`src/rtl/rv32c_pkg.sv`:
```
// Shared RV32C front-end types: data widths, fetch FSM states and the
// {pc, parcel} entry carried through the instruction buffer.
package rv32c_pkg;

  localparam int unsigned XLEN = 32;
  localparam int unsigned ILEN = 16;

  localparam logic [XLEN-1:0] DEFAULT_RESET_PC = 32'd0;

  typedef enum logic [0:0] {
    FS_FETCH   = 1'b0,
    FS_DISCARD = 1'b1
  } fetch_state_e;

  typedef struct packed {
    logic [XLEN-1:0] pc;
    logic [ILEN-1:0] parcel;
  } fetch_entry_t;

endpackage

```
`src/rtl/fetch_sequencer_if.sv`:
```
// Fetch-side bundle: instruction-memory req/ack, decode valid/ready and the
// execute-stage redirect. The master view belongs to the sequencer.
interface fetch_sequencer_if;
  import rv32c_pkg::*;

  logic            imem_req;
  logic [XLEN-1:0] imem_addr;
  logic            imem_ack;
  logic [ILEN-1:0] imem_data;
  logic            inst_valid;
  logic [ILEN-1:0] inst;
  logic [XLEN-1:0] inst_pc;
  logic            inst_ready;
  logic            redirect;
  logic [XLEN-1:0] redirect_pc;

  modport master (
    output imem_req, imem_addr, inst_valid, inst, inst_pc,
    input  imem_ack, imem_data, inst_ready, redirect, redirect_pc
  );

  modport slave (
    input  imem_req, imem_addr, inst_valid, inst, inst_pc,
    output imem_ack, imem_data, inst_ready, redirect, redirect_pc
  );

endinterface

```
`src/rtl/inst_fifo.sv`:
```
// Synchronous instruction buffer of {pc, parcel} entries. Flush beats push and
// pop; the head entry is read straight from storage so outputs are registered.
module inst_fifo
  import rv32c_pkg::*;
#(
  parameter  int unsigned DEPTH = 2,
  localparam int unsigned CW    = $clog2(DEPTH + 1)
) (
  input  logic          clock,
  input  logic          reset,
  input  logic          flush,
  input  logic          push,
  input  logic          pop,
  input  fetch_entry_t  wdata,
  output fetch_entry_t  rdata,
  output logic          full,
  output logic          empty,
  output logic [CW-1:0] count
);

  localparam int unsigned AW = $clog2(DEPTH);

  fetch_entry_t  mem [DEPTH];
  logic [AW-1:0] rd_ptr;
  logic [AW-1:0] wr_ptr;

  assign rdata = mem[rd_ptr];
  assign full  = (count == CW'(DEPTH));
  assign empty = (count == '0);

  // Storage is cleared on reset so the head reads as zero out of reset.
  always_ff @(posedge clock) begin
    if (reset) begin
      rd_ptr <= '0;
      wr_ptr <= '0;
      count  <= '0;
      for (int unsigned i = 0; i < DEPTH; i++) begin
        mem[i] <= '0;
      end
    end else if (flush) begin
      rd_ptr <= '0;
      wr_ptr <= '0;
      count  <= '0;
    end else begin
      if (push) begin
        mem[wr_ptr] <= wdata;
        wr_ptr      <= wr_ptr + AW'(1);
      end
      if (pop) begin
        rd_ptr <= rd_ptr + AW'(1);
      end
      if (push && !pop) begin
        count <= count + CW'(1);
      end else if (pop && !push) begin
        count <= count - CW'(1);
      end
    end
  end

endmodule

```
`src/rtl/fetch_sequencer.sv`:
```
// RV32C fetch sequencer: owns the fetch PC, issues 16-bit fetches with a
// registered req/addr, buffers parcels for decode and applies redirects.
module fetch_sequencer
  import rv32c_pkg::*;
#(
  parameter logic [XLEN-1:0] RESET_PC = DEFAULT_RESET_PC,
  parameter int unsigned     DEPTH    = 2
) (
  input logic              clock,
  input logic              reset,
  fetch_sequencer_if.master bus
);

  localparam int unsigned CW = $clog2(DEPTH + 1);

  fetch_state_e    state;
  fetch_state_e    state_n;
  logic [XLEN-1:0] fetch_pc;
  logic [XLEN-1:0] fetch_pc_n;
  logic [XLEN-1:0] addr;
  logic [XLEN-1:0] addr_n;
  logic            req;
  logic            req_n;

  logic            accept;
  logic            push;
  logic            pop;
  logic            room;
  logic            full;
  logic            empty;
  logic [CW-1:0]   count;
  fetch_entry_t    entry;
  fetch_entry_t    head;

  // Only right-path acks reach the buffer; a redirect voids push and pop.
  assign accept = req && bus.imem_ack;
  assign push   = accept && (state == FS_FETCH) && !bus.redirect;
  assign pop    = !empty && bus.inst_ready && !bus.redirect;
  assign entry  = '{pc: addr, parcel: bus.imem_data};

  inst_fifo #(.DEPTH(DEPTH)) u_inst_fifo (
    .clock (clock),
    .reset (reset),
    .flush (bus.redirect),
    .push  (push),
    .pop   (pop),
    .wdata (entry),
    .rdata (head),
    .full  (full),
    .empty (empty),
    .count (count)
  );

  assign bus.imem_req   = req;
  assign bus.imem_addr  = addr;
  assign bus.inst_valid = !empty;
  assign bus.inst       = head.parcel;
  assign bus.inst_pc    = head.pc;

  always_ff @(posedge clock) begin
    if (reset) begin
      state    <= FS_FETCH;
      fetch_pc <= RESET_PC;
      req      <= 1'b0;
      addr     <= RESET_PC;
    end else begin
      state    <= state_n;
      fetch_pc <= fetch_pc_n;
      req      <= req_n;
      addr     <= addr_n;
    end
  end

  // Next state; req for the next cycle depends on occupancy after this cycle.
  always_comb begin
    state_n    = state;
    fetch_pc_n = fetch_pc;
    req_n      = req;
    addr_n     = addr;
    room       = (push == pop) ? !full
               : (push ? (count != CW'(DEPTH - 1)) : 1'b1);

    if (bus.redirect) begin
      fetch_pc_n = bus.redirect_pc & ~XLEN'(1);
      if (req && !bus.imem_ack) begin
        state_n = FS_DISCARD;
        req_n   = 1'b1;
      end else begin
        state_n = FS_FETCH;
        req_n   = 1'b1;
        addr_n  = fetch_pc_n;
      end
    end else begin
      unique case (state)
        FS_FETCH: begin
          if (accept) begin
            fetch_pc_n = fetch_pc + XLEN'(2);
          end
          if (!req || accept) begin
            req_n  = room;
            addr_n = fetch_pc_n;
          end
        end
        FS_DISCARD: begin
          if (bus.imem_ack) begin
            state_n = FS_FETCH;
            req_n   = room;
            addr_n  = fetch_pc;
          end
        end
        default: state_n = FS_FETCH;
      endcase
    end
  end

endmodule
```
`src/flat_wrapper.sv`:
```
// flat-port wrapper written by rule: the top's interface ports become plain ports
module fetch_sequencer_flat import rv32c_pkg::*;
#(
  parameter logic [XLEN-1:0] RESET_PC = DEFAULT_RESET_PC,
  parameter int unsigned     DEPTH    = 2
)
  (clock, reset, bus_imem_req, bus_imem_addr, bus_inst_valid, bus_inst, bus_inst_pc, bus_imem_ack, bus_imem_data, bus_inst_ready, bus_redirect, bus_redirect_pc);
  fetch_sequencer_if bus_i ();
  input logic clock;
  input logic reset;
  output wire logic [$bits(bus_i.imem_req)-1:0] bus_imem_req;
  output wire logic [$bits(bus_i.imem_addr)-1:0] bus_imem_addr;
  output wire logic [$bits(bus_i.inst_valid)-1:0] bus_inst_valid;
  output wire logic [$bits(bus_i.inst)-1:0] bus_inst;
  output wire logic [$bits(bus_i.inst_pc)-1:0] bus_inst_pc;
  input wire logic [$bits(bus_i.imem_ack)-1:0] bus_imem_ack;
  input wire logic [$bits(bus_i.imem_data)-1:0] bus_imem_data;
  input wire logic [$bits(bus_i.inst_ready)-1:0] bus_inst_ready;
  input wire logic [$bits(bus_i.redirect)-1:0] bus_redirect;
  input wire logic [$bits(bus_i.redirect_pc)-1:0] bus_redirect_pc;
  assign bus_imem_req = bus_i.imem_req;
  assign bus_imem_addr = bus_i.imem_addr;
  assign bus_inst_valid = bus_i.inst_valid;
  assign bus_inst = bus_i.inst;
  assign bus_inst_pc = bus_i.inst_pc;
  assign bus_i.imem_ack = bus_imem_ack;
  assign bus_i.imem_data = bus_imem_data;
  assign bus_i.inst_ready = bus_inst_ready;
  assign bus_i.redirect = bus_redirect;
  assign bus_i.redirect_pc = bus_redirect_pc;
  fetch_sequencer #(.RESET_PC(RESET_PC), .DEPTH(DEPTH)) u_core (.clock(clock), .reset(reset), .bus(bus_i));
endmodule
```
`config.mk`:
```
export PLATFORM = asap7
export DESIGN_NAME = fetch_sequencer_flat
export DESIGN_NICKNAME = d
export VERILOG_FILES = /design/src/rtl/rv32c_pkg.sv /design/src/rtl/fetch_sequencer_if.sv /design/src/rtl/inst_fifo.sv /design/src/rtl/fetch_sequencer.sv /design/src/flat_wrapper.sv
export SDC_FILE = /design/constraint.sdc
export NUM_CORES = 1
export LEC_CHECK = 0
export BUFFER_PORTS_ARGS = -buffer_cell BUFx2_ASAP7_75t_R
export CELL_PAD_IN_SITES_DETAIL_PLACEMENT = 1
export CELL_PAD_IN_SITES_GLOBAL_PLACEMENT = 1
export CORE_MARGIN = 1
export CORE_UTILIZATION = 40
export CORNER = BC
export CTS_CLUSTER_SIZE = 12
export DETAILED_ROUTE_END_ITERATION = 10
export PLACE_DENSITY_LB_ADDON = 0.2
export SLEW_MARGIN = 0
export SYNTH_ARGS = -nofsm -noshare
export SYNTH_HDL_FRONTEND = slang
export SYNTH_SLANG_ARGS = --single-unit
```
`constraint.sdc`:
```
# times in ps, capacitances in fF
create_clock -name clock -period 215 [get_ports clock]
set_clock_uncertainty 15 [all_clocks]
set_input_delay 21.5 -clock clock [delete_from_list [all_inputs] [get_ports clock]]
set_output_delay 21.5 -clock clock [all_outputs]
set_load 2 [all_outputs]
```
==> results of run 1 <==
[flip-flops by register name (all words and copies together) (netlist names), named ones only]
| name | flops |
|---|---|
| u_core.bus.imem_addr | 31 |
| u_core.bus.imem_req | 1 |
| u_core.fetch_pc | 31 |
| u_core.state | 1 |
| u_core.u_inst_fifo.count | 2 |
| u_core.u_inst_fifo.mem | 94 |
| u_core.u_inst_fifo.rd_ptr | 1 |
| u_core.u_inst_fifo.wr_ptr | 1 |
[logic make-up after synthesis]
group | count (synthesis) | synth area share [%]
and+or+nand+nor | 272 | 21.2
buffers and inverters | 197 | 9.11
other | 1 | 0.0369
AOI/OAI and AO/OA | 266 | 26.4
xor gates and xnor gates | 23 | 3.19
DFF | 163 | 40.1
[cells in the mapped netlist]
master	instances
DFFHQNx1	163
INVx1	127
OA21x2	77
BUFx2	64
NAND2x1	63
OR3x1	59
AO21x1	51
OAI21x1	33
AND3x1	32
OR4x1	32
OAI22x1	31
NOR2x1	25
AND2x2	20
AO22x1	20
OR5x1	16
AO32x1	13
AO222x2	10
OR2x2	10
XNOR2x2	10
AND4x1	8
AOI21x1	8
AO221x1	7
XNOR2x1	7
XOR2x2	6
AND5x1	5
AOI211x1	5
BUFx3	5
OA211x2	5
AO31x2	3
OA31x2	3
NOR3x1	2
BUFx6f	1
TIELOx1	1
[per-layer routing]
metal	up-vias	part of all wire (%)	global-route usage, %
M1	3955	-	-
M2	5582	41	24.6
M3	484	49	21.9
M4	98	7.4	2.63
M5	0	2.3	2.21
M6	0	0	0
M7	-	0	0
[final timing paths]
path	start	to	slack, ps	cells past startpoint
worst min register to register	u_core.bus.imem_addr[15]$_SDFFE_PP0P_	u_core.u_inst_fifo.mem[1][31]$_SDFFCE_PN0P_	22	1
worst min-delay path	reset	u_core.bus.imem_addr[5]$_SDFFE_PP0P_	0.8	4
worst max register to register	u_core.fetch_pc[7]$_SDFFE_PP0P_	u_core.bus.imem_addr[25]$_SDFFE_PP0P_	-12	5
worst max-delay path	flip-flop	bus_inst_pc[7]	-14	5
[timing repair]
item                       4_1_cts  5_1_grt
setup buffers                    6        5
setup endpoints to repair       58       79
pin swaps                       12       17
hold buffers                   187        1
gates resized for setup         16       35
hold endpoints to repair       131        1
cloned                           3        3
[layout make-up]
cell class / count / share of cell area, %
repair buffers: 425 / 22.1
inverters: 127 / 3.51
clock inverters: 8 / 1.05
flip-flops and latches: 163 / 29.8
tie cells: 2 / 0.0548
clock buffers: 24 / 3.27
well taps: 126 / 2.30
multi-input cells: 561 / 38.0
[stage by stage]
stage	power [W]	cells
final	0.00292	1436
after global routing	0.00299	1436
after CTS	0.00293	1427
after detailed placement	0.00166	1199
after global placement	0.00166	1199
after floorplan	0.00154	923
[critical path, delay by kind of cell (launching register included)]
family / cells / cell delay [ps]
buffers and inverters: 3 / 51
DFF: 1 / 46
AOI/OAI and AO/OA: 1 / 17
and+or+nand+nor: 1 / 10
[report_power, final]
group | internal (W) | leakage [nW] | switching [W]
registers | 0.00120 | 26.7 | 0.0000498
clock network | 0.000714 | 5.70 | 0.000502
logic | 0.000240 | 77.0 | 0.000216
==> impl_metrics.csv, run 1 <==
group,metric,value,unit
outcome,status,"finished with violations",
outcome,violations,"setup timing",
route,wl_m4,242,um
power_and_ir_drop,peakVddDrop,6.54,mV
global_routing,grt_pass1_wl,4.94,mm
placement,dpl.hpwl,2.22,mm
job,maxCapViolations,0,
cts,clockRootBuffer,"BUFx4",
timing,worst_slew_pin_slew,81.4,ps
logic_synthesis,synthCells,922,
global_routing,grt_start_max_net_pins,57,
logic_synthesis,ys_seq_area_share,40.1,%
placement,dp_slack,-13.4,ps
finish,fin_nets,1350,
floorplan,fp.dieH,19.2,um
setup_path,endpoint_kind,"primary output",
power_and_ir_drop,powerDensity,18300,nW/um^2
setup_path,cpMaxStageDelayCell,"DFFHQNx2",
route,viasPerCell,7.05,
finish,post-route-util,54.7,%
floorplan,die_w,19.2,um
setup_path,worstSetupStartpointType,"flip-flop",
setup_path,arrival,193,ps
cts,cts_buffer_depth,2,
setup_path,cp.required,179,ps
logic_synthesis,netlist_area,119,um^2
route,drcViolationCount,0,
finish,layout_commonest_cell,"BUFx2",
placement,placedInstanceArea,135,um^2
setup_path,cp_cell_sequence,"BUFx12f, BUFx12f, NAND2x1, OA21x2, BUFx2",
finish,ff_latch_area,47.6,um^2
setup_path,critPathMostFrequentCell,"BUFx12f",
global_routing,grt_pass1_vias,9614,
setup_path,critPathMaxStageDelay,46,ps
finish,most-common-layout-cells,"BUFx2, DFFHQNx1, INVx1, BUFx3, OA21x2",
timing,fin_crit,229,ps
logic_synthesis,synth_cell_types,33,
timing,rsz0062_at_grt,"yes",
timing,whs,0.785,ps
finish,multiInputGateArea,60.6,um^2
floorplan,initial_utilization,40.6,%
logic_synthesis,syn_area_per_cell,0.129,um^2
timing,period_share,107,%
timing,tns,-563,ps
finish,design_area,160,um^2
route,drt-total-wl,3.28,mm
floorplan,rows,63,
floorplan,io-pin-count,135,
route,vias,10100,
logic_synthesis,synth_top_cell_area_share,40.1,%
logic_synthesis,yosysWarnings,1,
cts,htreeDepth,4,
power_and_ir_drop,leakagePower,109,nW
placement,place.gp.congestion,0.583,
placement,port_buffers,131,
setup_path,cp_max_fo,12,
floorplan,design.core.area,292,um^2
finish,area_growth,34.6,%
cts,clk_latency,65,ps
timing,slew_headroom,74.6,%
floorplan,die-area,369,um^2
finish,nFillCells,2141,
timing,timing.final.hold_violations,0,
timing,setup_viol,56,
timing,final.setup.worst_slack,-14.0,ps
route,detail_route.wl_per_cell,2.28,um
cts,clock-sinks,163,
route,first_iter_violations,207,
route,wirelength_m2,1.35,mm
route,postRouteAntennaNets,0,
min_path,min-delay-path-class,"input pin to flip-flop",
finish,n_antenna_cell,0,
logic_synthesis,synth_area_leaders,"DFFHQNx1, OA21x2, INVx1",
finish,drive_gt1_share,46.9,%
timing,slew_violations,0,
cts,clkTransAtPathRegs,16,ps
timing,fmax,4.37,GHz
global_routing,grt.overflow.total,0,
logic_synthesis,synth.ff_latch_count,163,
cts,cts_tree,"done",
setup_path,criticalPathCategory,"flip-flop to primary output",
cts,numCtsBuffers,17,
global_routing,grt_use_total,10.6,%
route,first_pass_iters,4,
route,m3WireLength,1.61,mm
logic_synthesis,synth_top_area_cell,"DFFHQNx1",
(Power assumes the default switching activity.)
==> run 2, diff against run 1 <==
- CELL_PAD_IN_SITES_GLOBAL_PLACEMENT: 1 -> 2
- CORE_MARGIN: 1 -> unset
- CORE_UTILIZATION: 40 -> 34
- SLEW_MARGIN: 0 -> unset
==> impl_metrics.csv, run 2 (synthesis results as in run 1) <==
group,metric,value,unit
outcome,violations,"setup timing",
route,detail_route.wl_per_cell,2.31,um
floorplan,initial_utilization,34.7,%
power_and_ir_drop,peakVddDrop,5.85,mV
timing,slew_headroom,77.4,%
route,drt-total-wl,3.33,mm
setup_path,cp_cell_sequence,"BUFx6f, BUFx12f, NAND2x1, OA21x2, BUFx2",
setup_path,cp_max_fo,22,
route,vias,9883,
global_routing,grt_start_max_net_pins,55,
min_path,min-delay-path-class,"input pin to flip-flop",
finish,fin_nets,1343,
setup_path,criticalPathCategory,"flip-flop to primary output",
placement,port_buffers,131,
placement,dpl.hpwl,2.29,mm
timing,whs,2.51,ps
route,viasPerCell,6.87,
timing,rsz0062_at_grt,"yes",
setup_path,critPathMaxStageDelay,42,ps
setup_path,ff2ff_path_depth,5,
route,first_iter_violations,162,
cts,clkTransAtPathRegs,14,ps
timing,slew_violations,0,
finish,layout_commonest_cell,"BUFx2",
timing,worst_slew_pin_slew,72.4,ps
global_routing,grt_use_total,9.32,%
timing,tns,-603,ps
finish,area_growth,33.4,%
finish,most-common-layout-cells,"BUFx2, DFFHQNx1, INVx1, BUFx3, OA21x2",
timing,setup_viol,58,
cts,htreeDepth,4,
cts,clk_latency,64,ps
route,first_pass_iters,5,
setup_path,crit-reg2reg-launch,"u_core.fetch_pc[9]$_SDFFE_PP0P_",
outcome,status,"finished with violations",
finish,post-route-util,46.3,%
setup_path,endpoint_kind,"primary output",
placement,placedInstanceArea,135,um^2
setup_path,reg2reg_to,"u_core.bus.imem_addr[25]$_SDFFE_PP0P_",
placement,place.gp.congestion,0.572,
global_routing,grt_pass1_wl,5.01,mm
job,maxCapViolations,0,
global_routing,grt_pass1_vias,9385,
timing,timing.final.hold_violations,0,
finish,largest_reg_flops,94,
floorplan,die-area,428,um^2
setup_path,crit_end,"bus_inst_pc[1]",
floorplan,io-pin-count,135,
finish,regMostFlops,"u_core.u_inst_fifo.mem",
route,wl_m4,194,um
timing,period_share,108,%
finish,instances_no_fill,1439,
cts,clockRootBuffer,"BUFx4",
route,m3WireLength,1.60,mm
route,wirelength_m2,1.46,mm
power_and_ir_drop,leakagePower,107,nW
setup_path,cpMaxStageDelayCell,"DFFHQNx2",
cts,clock-sinks,163,
finish,design_area,158,um^2
floorplan,rows,68,
cts,cts_buffer_depth,2,
placement,dp.cells,1203,
floorplan,fp.dieH,20.7,um
finish,n_antenna_cell,0,
finish,nFillCells,2329,
route,drcViolationCount,0,
setup_path,cp.required,179,ps
route,postRouteAntennaNets,0,
power_and_ir_drop,powerDensity,17900,nW/um^2
timing,fmax,4.31,GHz
cts,numCtsBuffers,17,
global_routing,grt.overflow.total,0,
setup_path,r2r_slack,-10,ps
floorplan,die_w,20.7,um
setup_path,arrival,196,ps
cts,cts_tree,"done",
timing,final.setup.worst_slack,-17.2,ps
finish,drive_gt1_share,47.0,%
floorplan,design.core.area,342,um^2
timing,fin_crit,232,ps
setup_path,worstSetupStartpointType,"flip-flop",
## run 2: critical path: cells and delay by family, from the launching register on
kind	cells	cell delay [ps]
AO/OA/AOI/OAI	1	17
buffers and inverters	3	54
flip-flops	1	42
AND/OR/NAND/NOR	1	11
## run 2: cell type report
class / count / area, um^2 / area share (%)
well taps: 136 / 3.97 / 2.51
inverters: 127 / 5.60 / 3.54
tie cells: 2 / 0.0875 / 0.0553
clock inverters: 4 / 0.365 / 0.230
clock buffers: 28 / 5.15 / 3.25
flip-flops and latches: 163 / 47.6 / 30.1
repair buffers: 417 / 34.1 / 21.6
multi-input cells: 562 / 61.4 / 38.8
## run 2: timing repair
item                                    4_1_cts  5_1_grt
hold buffers                                192        0
cloned                                        2        2
resized for setup                            30       18
setup buffers                                 4        4
hold endpoints to repair                    130        0
endpoints found under the setup margin       59       97
pin swaps                                    11       20
## run 2: stage by stage
| stage | worst slack [ps] | power, W |
|---|---|---|
| 6_report | -17.2 | 0.00283 |
| 4_1_cts | -15.3 | 0.00284 |
| 3_5_place_dp | -12.1 | 0.00166 |
| 2_1_floorplan | -12.8 | 0.00154 |
| 3_3_place_gp | -11.5 | 0.00166 |
| 5_1_grt | -25.0 | 0.00290 |
## run 2: how the worst min path moves through the flow
stage | startpoint | to | cells past startpoint
finish | bus_imem_ack | u_core.bus.imem_req$_SDFFE_PP0P_ | 6
global route | bus_redirect_pc[5] | u_core.fetch_pc[5]$_SDFFE_PP0P_ | 7
CTS | bus_imem_ack | u_core.bus.imem_req$_SDFFE_PP0P_ | 6
detailed placement | u_core.u_inst_fifo.mem[0][47]$_SDFFCE_PN0P_ | u_core.u_inst_fifo.mem[0][47]$_SDFFCE_PN0P_ | 1
global placement | u_core.u_inst_fifo.mem[0][24]$_SDFFCE_PN0P_ | u_core.u_inst_fifo.mem[0][24]$_SDFFCE_PN0P_ | 1
floorplan | bus_imem_data[0] | u_core.u_inst_fifo.mem[0][0]$_SDFFCE_PN0P_ | 1
## run 2: metal layers
metal,GRT usage [%],vias up
M7,0,-
M6,0,0
M5,2.30,2
M4,2.32,94
M3,18.6,387
M2,22.1,5459
M1,-,3941
## run 2: power by group
| group | internal, W | switching (W) | total [W] |
|---|---|---|---|
| combinational | 0.000238 | 0.000215 | 0.000453 |
| sequential | 0.00120 | 0.0000512 | 0.00126 |
| clock | 0.000663 | 0.000455 | 0.00112 |
| total | 0.00211 | 0.000721 | 0.00283 |
==> run 3, diff against run 2 <==
- MAX_ROUTING_LAYER: unset -> M5
- TNS_END_PERCENT: unset -> 5
==> impl_metrics.csv, run 3 (synthesis results as in run 1) <==
group,metric,value,unit
setup_path,crit_cells,5,
timing,slew_headroom,78.2,%
setup_path,reg2reg_to,"u_core.bus.imem_addr[25]$_SDFFE_PP0P_",
finish,design_area,160,um^2
route,detail_route.wl_per_cell,2.33,um
timing,setup_viol,58,
power_and_ir_drop,leakagePower,107,nW
finish,multiInputGateArea,61.2,um^2
timing,worst_slew_pin_slew,69.6,ps
job,maxCapViolations,0,
placement,place.gp.congestion,0.634,
finish,area_growth,34.6,%
finish,most-common-layout-cells,"BUFx2, DFFHQNx1, INVx1, OA21x2, BUFx3",
finish,post-route-util,46.7,%
finish,largest_reg_flops,94,
floorplan,rows,68,
min_path,min-delay-path-class,"input pin to flip-flop",
setup_path,r2r_slack,-9,ps
finish,ff_latch_area,47.5,um^2
outcome,status,"finished with violations",
setup_path,cpMaxStageDelayCell,"DFFHQNx2",
setup_path,cp_cell_sequence,"BUFx6f, BUFx10, NAND2x1, OA21x2, BUFx2",
setup_path,crit_family,"buffers and inverters",
cts,htreeDepth,4,
setup_path,endpoint_kind,"primary output",
timing,final.setup.worst_slack,-23.0,ps
finish,n_antenna_cell,0,
cts,numCtsBuffers,17,
floorplan,io-pin-count,135,
timing,slew_violations,0,
cts,clock-sinks,163,
global_routing,grt_pass1_wl,5.19,mm
setup_path,criticalPathCategory,"flip-flop to primary output",
setup_path,arrival,202,ps
global_routing,grt_use_total,12.5,%
timing,period_share,111,%
global_routing,grt_start_max_net_pins,41,
route,first_iter_violations,179,
route,drcViolationCount,0,
cts,clk_latency,67,ps
setup_path,cp.required,179,ps
finish,regMostFlops,"u_core.u_inst_fifo.mem",
finish,nFillCells,2312,
global_routing,grt_pass1_vias,9650,
setup_path,crit_end,"bus_inst_pc[13]",
setup_path,critPathMaxStageDelay,42,ps
finish,drive_gt1_share,47.2,%
route,viasPerCell,6.87,
route,first_pass_iters,4,
route,postRouteAntennaNets,0,
route,vias,10000,
floorplan,die-area,428,um^2
global_routing,grt.overflow.total,0,
floorplan,initial_utilization,34.7,%
placement,placedInstanceArea,136,um^2
placement,port_buffers,131,
setup_path,ff2ff_path_depth,5,
finish,layout_commonest_cell,"BUFx2",
placement,dpl.hpwl,2.34,mm
timing,rsz0062_at_grt,"yes",
power_and_ir_drop,peakVddDrop,6.35,mV
finish,fin_nets,1363,
floorplan,fp.dieH,20.7,um
setup_path,crit-reg2reg-launch,"u_core.fetch_pc[10]$_SDFFE_PP0P_",
floorplan,die_w,20.7,um
timing,fmax,4.20,GHz
power_and_ir_drop,powerDensity,18400,nW/um^2
timing,timing.final.hold_violations,0,
cts,clkTransAtPathRegs,14,ps
outcome,violations,"setup timing",
setup_path,worstSetupStartpointType,"flip-flop",
setup_path,cp_max_fo,11,
setup_path,cp_num_buf_inv,3,
floorplan,design.core.area,342,um^2
timing,fin_crit,238,ps
cts,cts_buffer_depth,2,
cts,clockRootBuffer,"BUFx4",
route,drt-total-wl,3.40,mm
cts,cts_tree,"done",
## run 3: cell count changes in the layout (fill, tap and decap cells not counted), moves of 3 or more
cell	change
NAND2x1	-4
NAND2x2	+4
BUFx2	+25
INVx2	-3
INVx1	+3
BUFx3	-6
AND3x2	-3
AND3x1	+3
## run 3: cell type report
class,instances,area share (%)
multi-input cells,561,38.3
flip-flops and latches,163,29.8
repair buffers,438,22.1
clock buffers,27,3.58
inverters,127,3.48
well taps,136,2.48
clock inverters,4,0.183
tie cells,2,0.0548
## run 3: metrics by stage
| stage | hold slack (ps) | worst slack, ps | TNS (ps) | power, W | cells |
|---|---|---|---|---|---|
| global placement | 21.6 | -10.9 | -94.9 | 0.00167 | 1214 |
| detailed placement | 21.9 | -13.1 | -113 | 0.00167 | 1214 |
| finish | 1.95 | -23.0 | -972 | 0.00293 | 1458 |
| floorplan | 9.10 | -12.9 | -172 | 0.00153 | 923 |
| CTS | 0.405 | -20.8 | -843 | 0.00294 | 1454 |
| global route | 0.299 | -31.6 | -1489 | 0.00300 | 1458 |
## run 3: per-layer routing
metal / track usage (%) / routed length, um
M2: 22.4 / 1480
M7: - / 0
M6: - / 0
M5: 2.44 / 86
M3: 19.7 / 1660
M4: 1.95 / 174
## run 3: how the worst min path moves through the flow
| stage | slack (ps) | depth (start not counted) | end | startpoint |
|---|---|---|---|---|
| global placement | 22 | 1 | u_core.u_inst_fifo.mem[0][36]$_SDFFCE_PN0P_ | u_core.u_inst_fifo.mem[0][36]$_SDFFCE_PN0P_ |
| floorplan | 9 | 1 | u_core.u_inst_fifo.mem[0][0]$_SDFFCE_PN0P_ | bus_imem_data[0] |
| detailed placement | 22 | 1 | u_core.u_inst_fifo.mem[0][28]$_SDFFCE_PN0P_ | u_core.u_inst_fifo.mem[0][28]$_SDFFCE_PN0P_ |
| CTS | 0.4 | 6 | u_core.u_inst_fifo.mem[1][4]$_SDFFCE_PN0P_ | bus_imem_data[4] |
| finish | 2 | 6 | u_core.u_inst_fifo.mem[1][18]$_SDFFCE_PN0P_ | reset |
| global route | 0.3 | 6 | u_core.u_inst_fifo.mem[1][0]$_SDFFCE_PN0P_ | bus_imem_data[0] |
## run 3: what timing repair did
item / in CTS / in global routing
gates resized for setup: 12 / 18
pin swaps: 7 / 18
setup buffers: 1 / 0
hold buffers: 207 / 2
hold endpoints to repair: 105 / 2
gates cloned: 1 / 2
setup endpoints to repair: 59 / 84
## run 3: worst reg2reg max path, stage delays in order, from the launching register on
cell and delay (ps):
DFFHQNx1 38, OR5x1 41, OR5x1 47, OR4x1 35, XNOR2x1 17, AO222x2 29
## run 3: report_power, final
part | switching, W | total (W) | internal [W]
Sequential | 0.0000509 | 0.00125 | 0.00120
Clock | 0.000458 | 0.00121 | 0.000757
Combinational | 0.000219 | 0.000463 | 0.000244
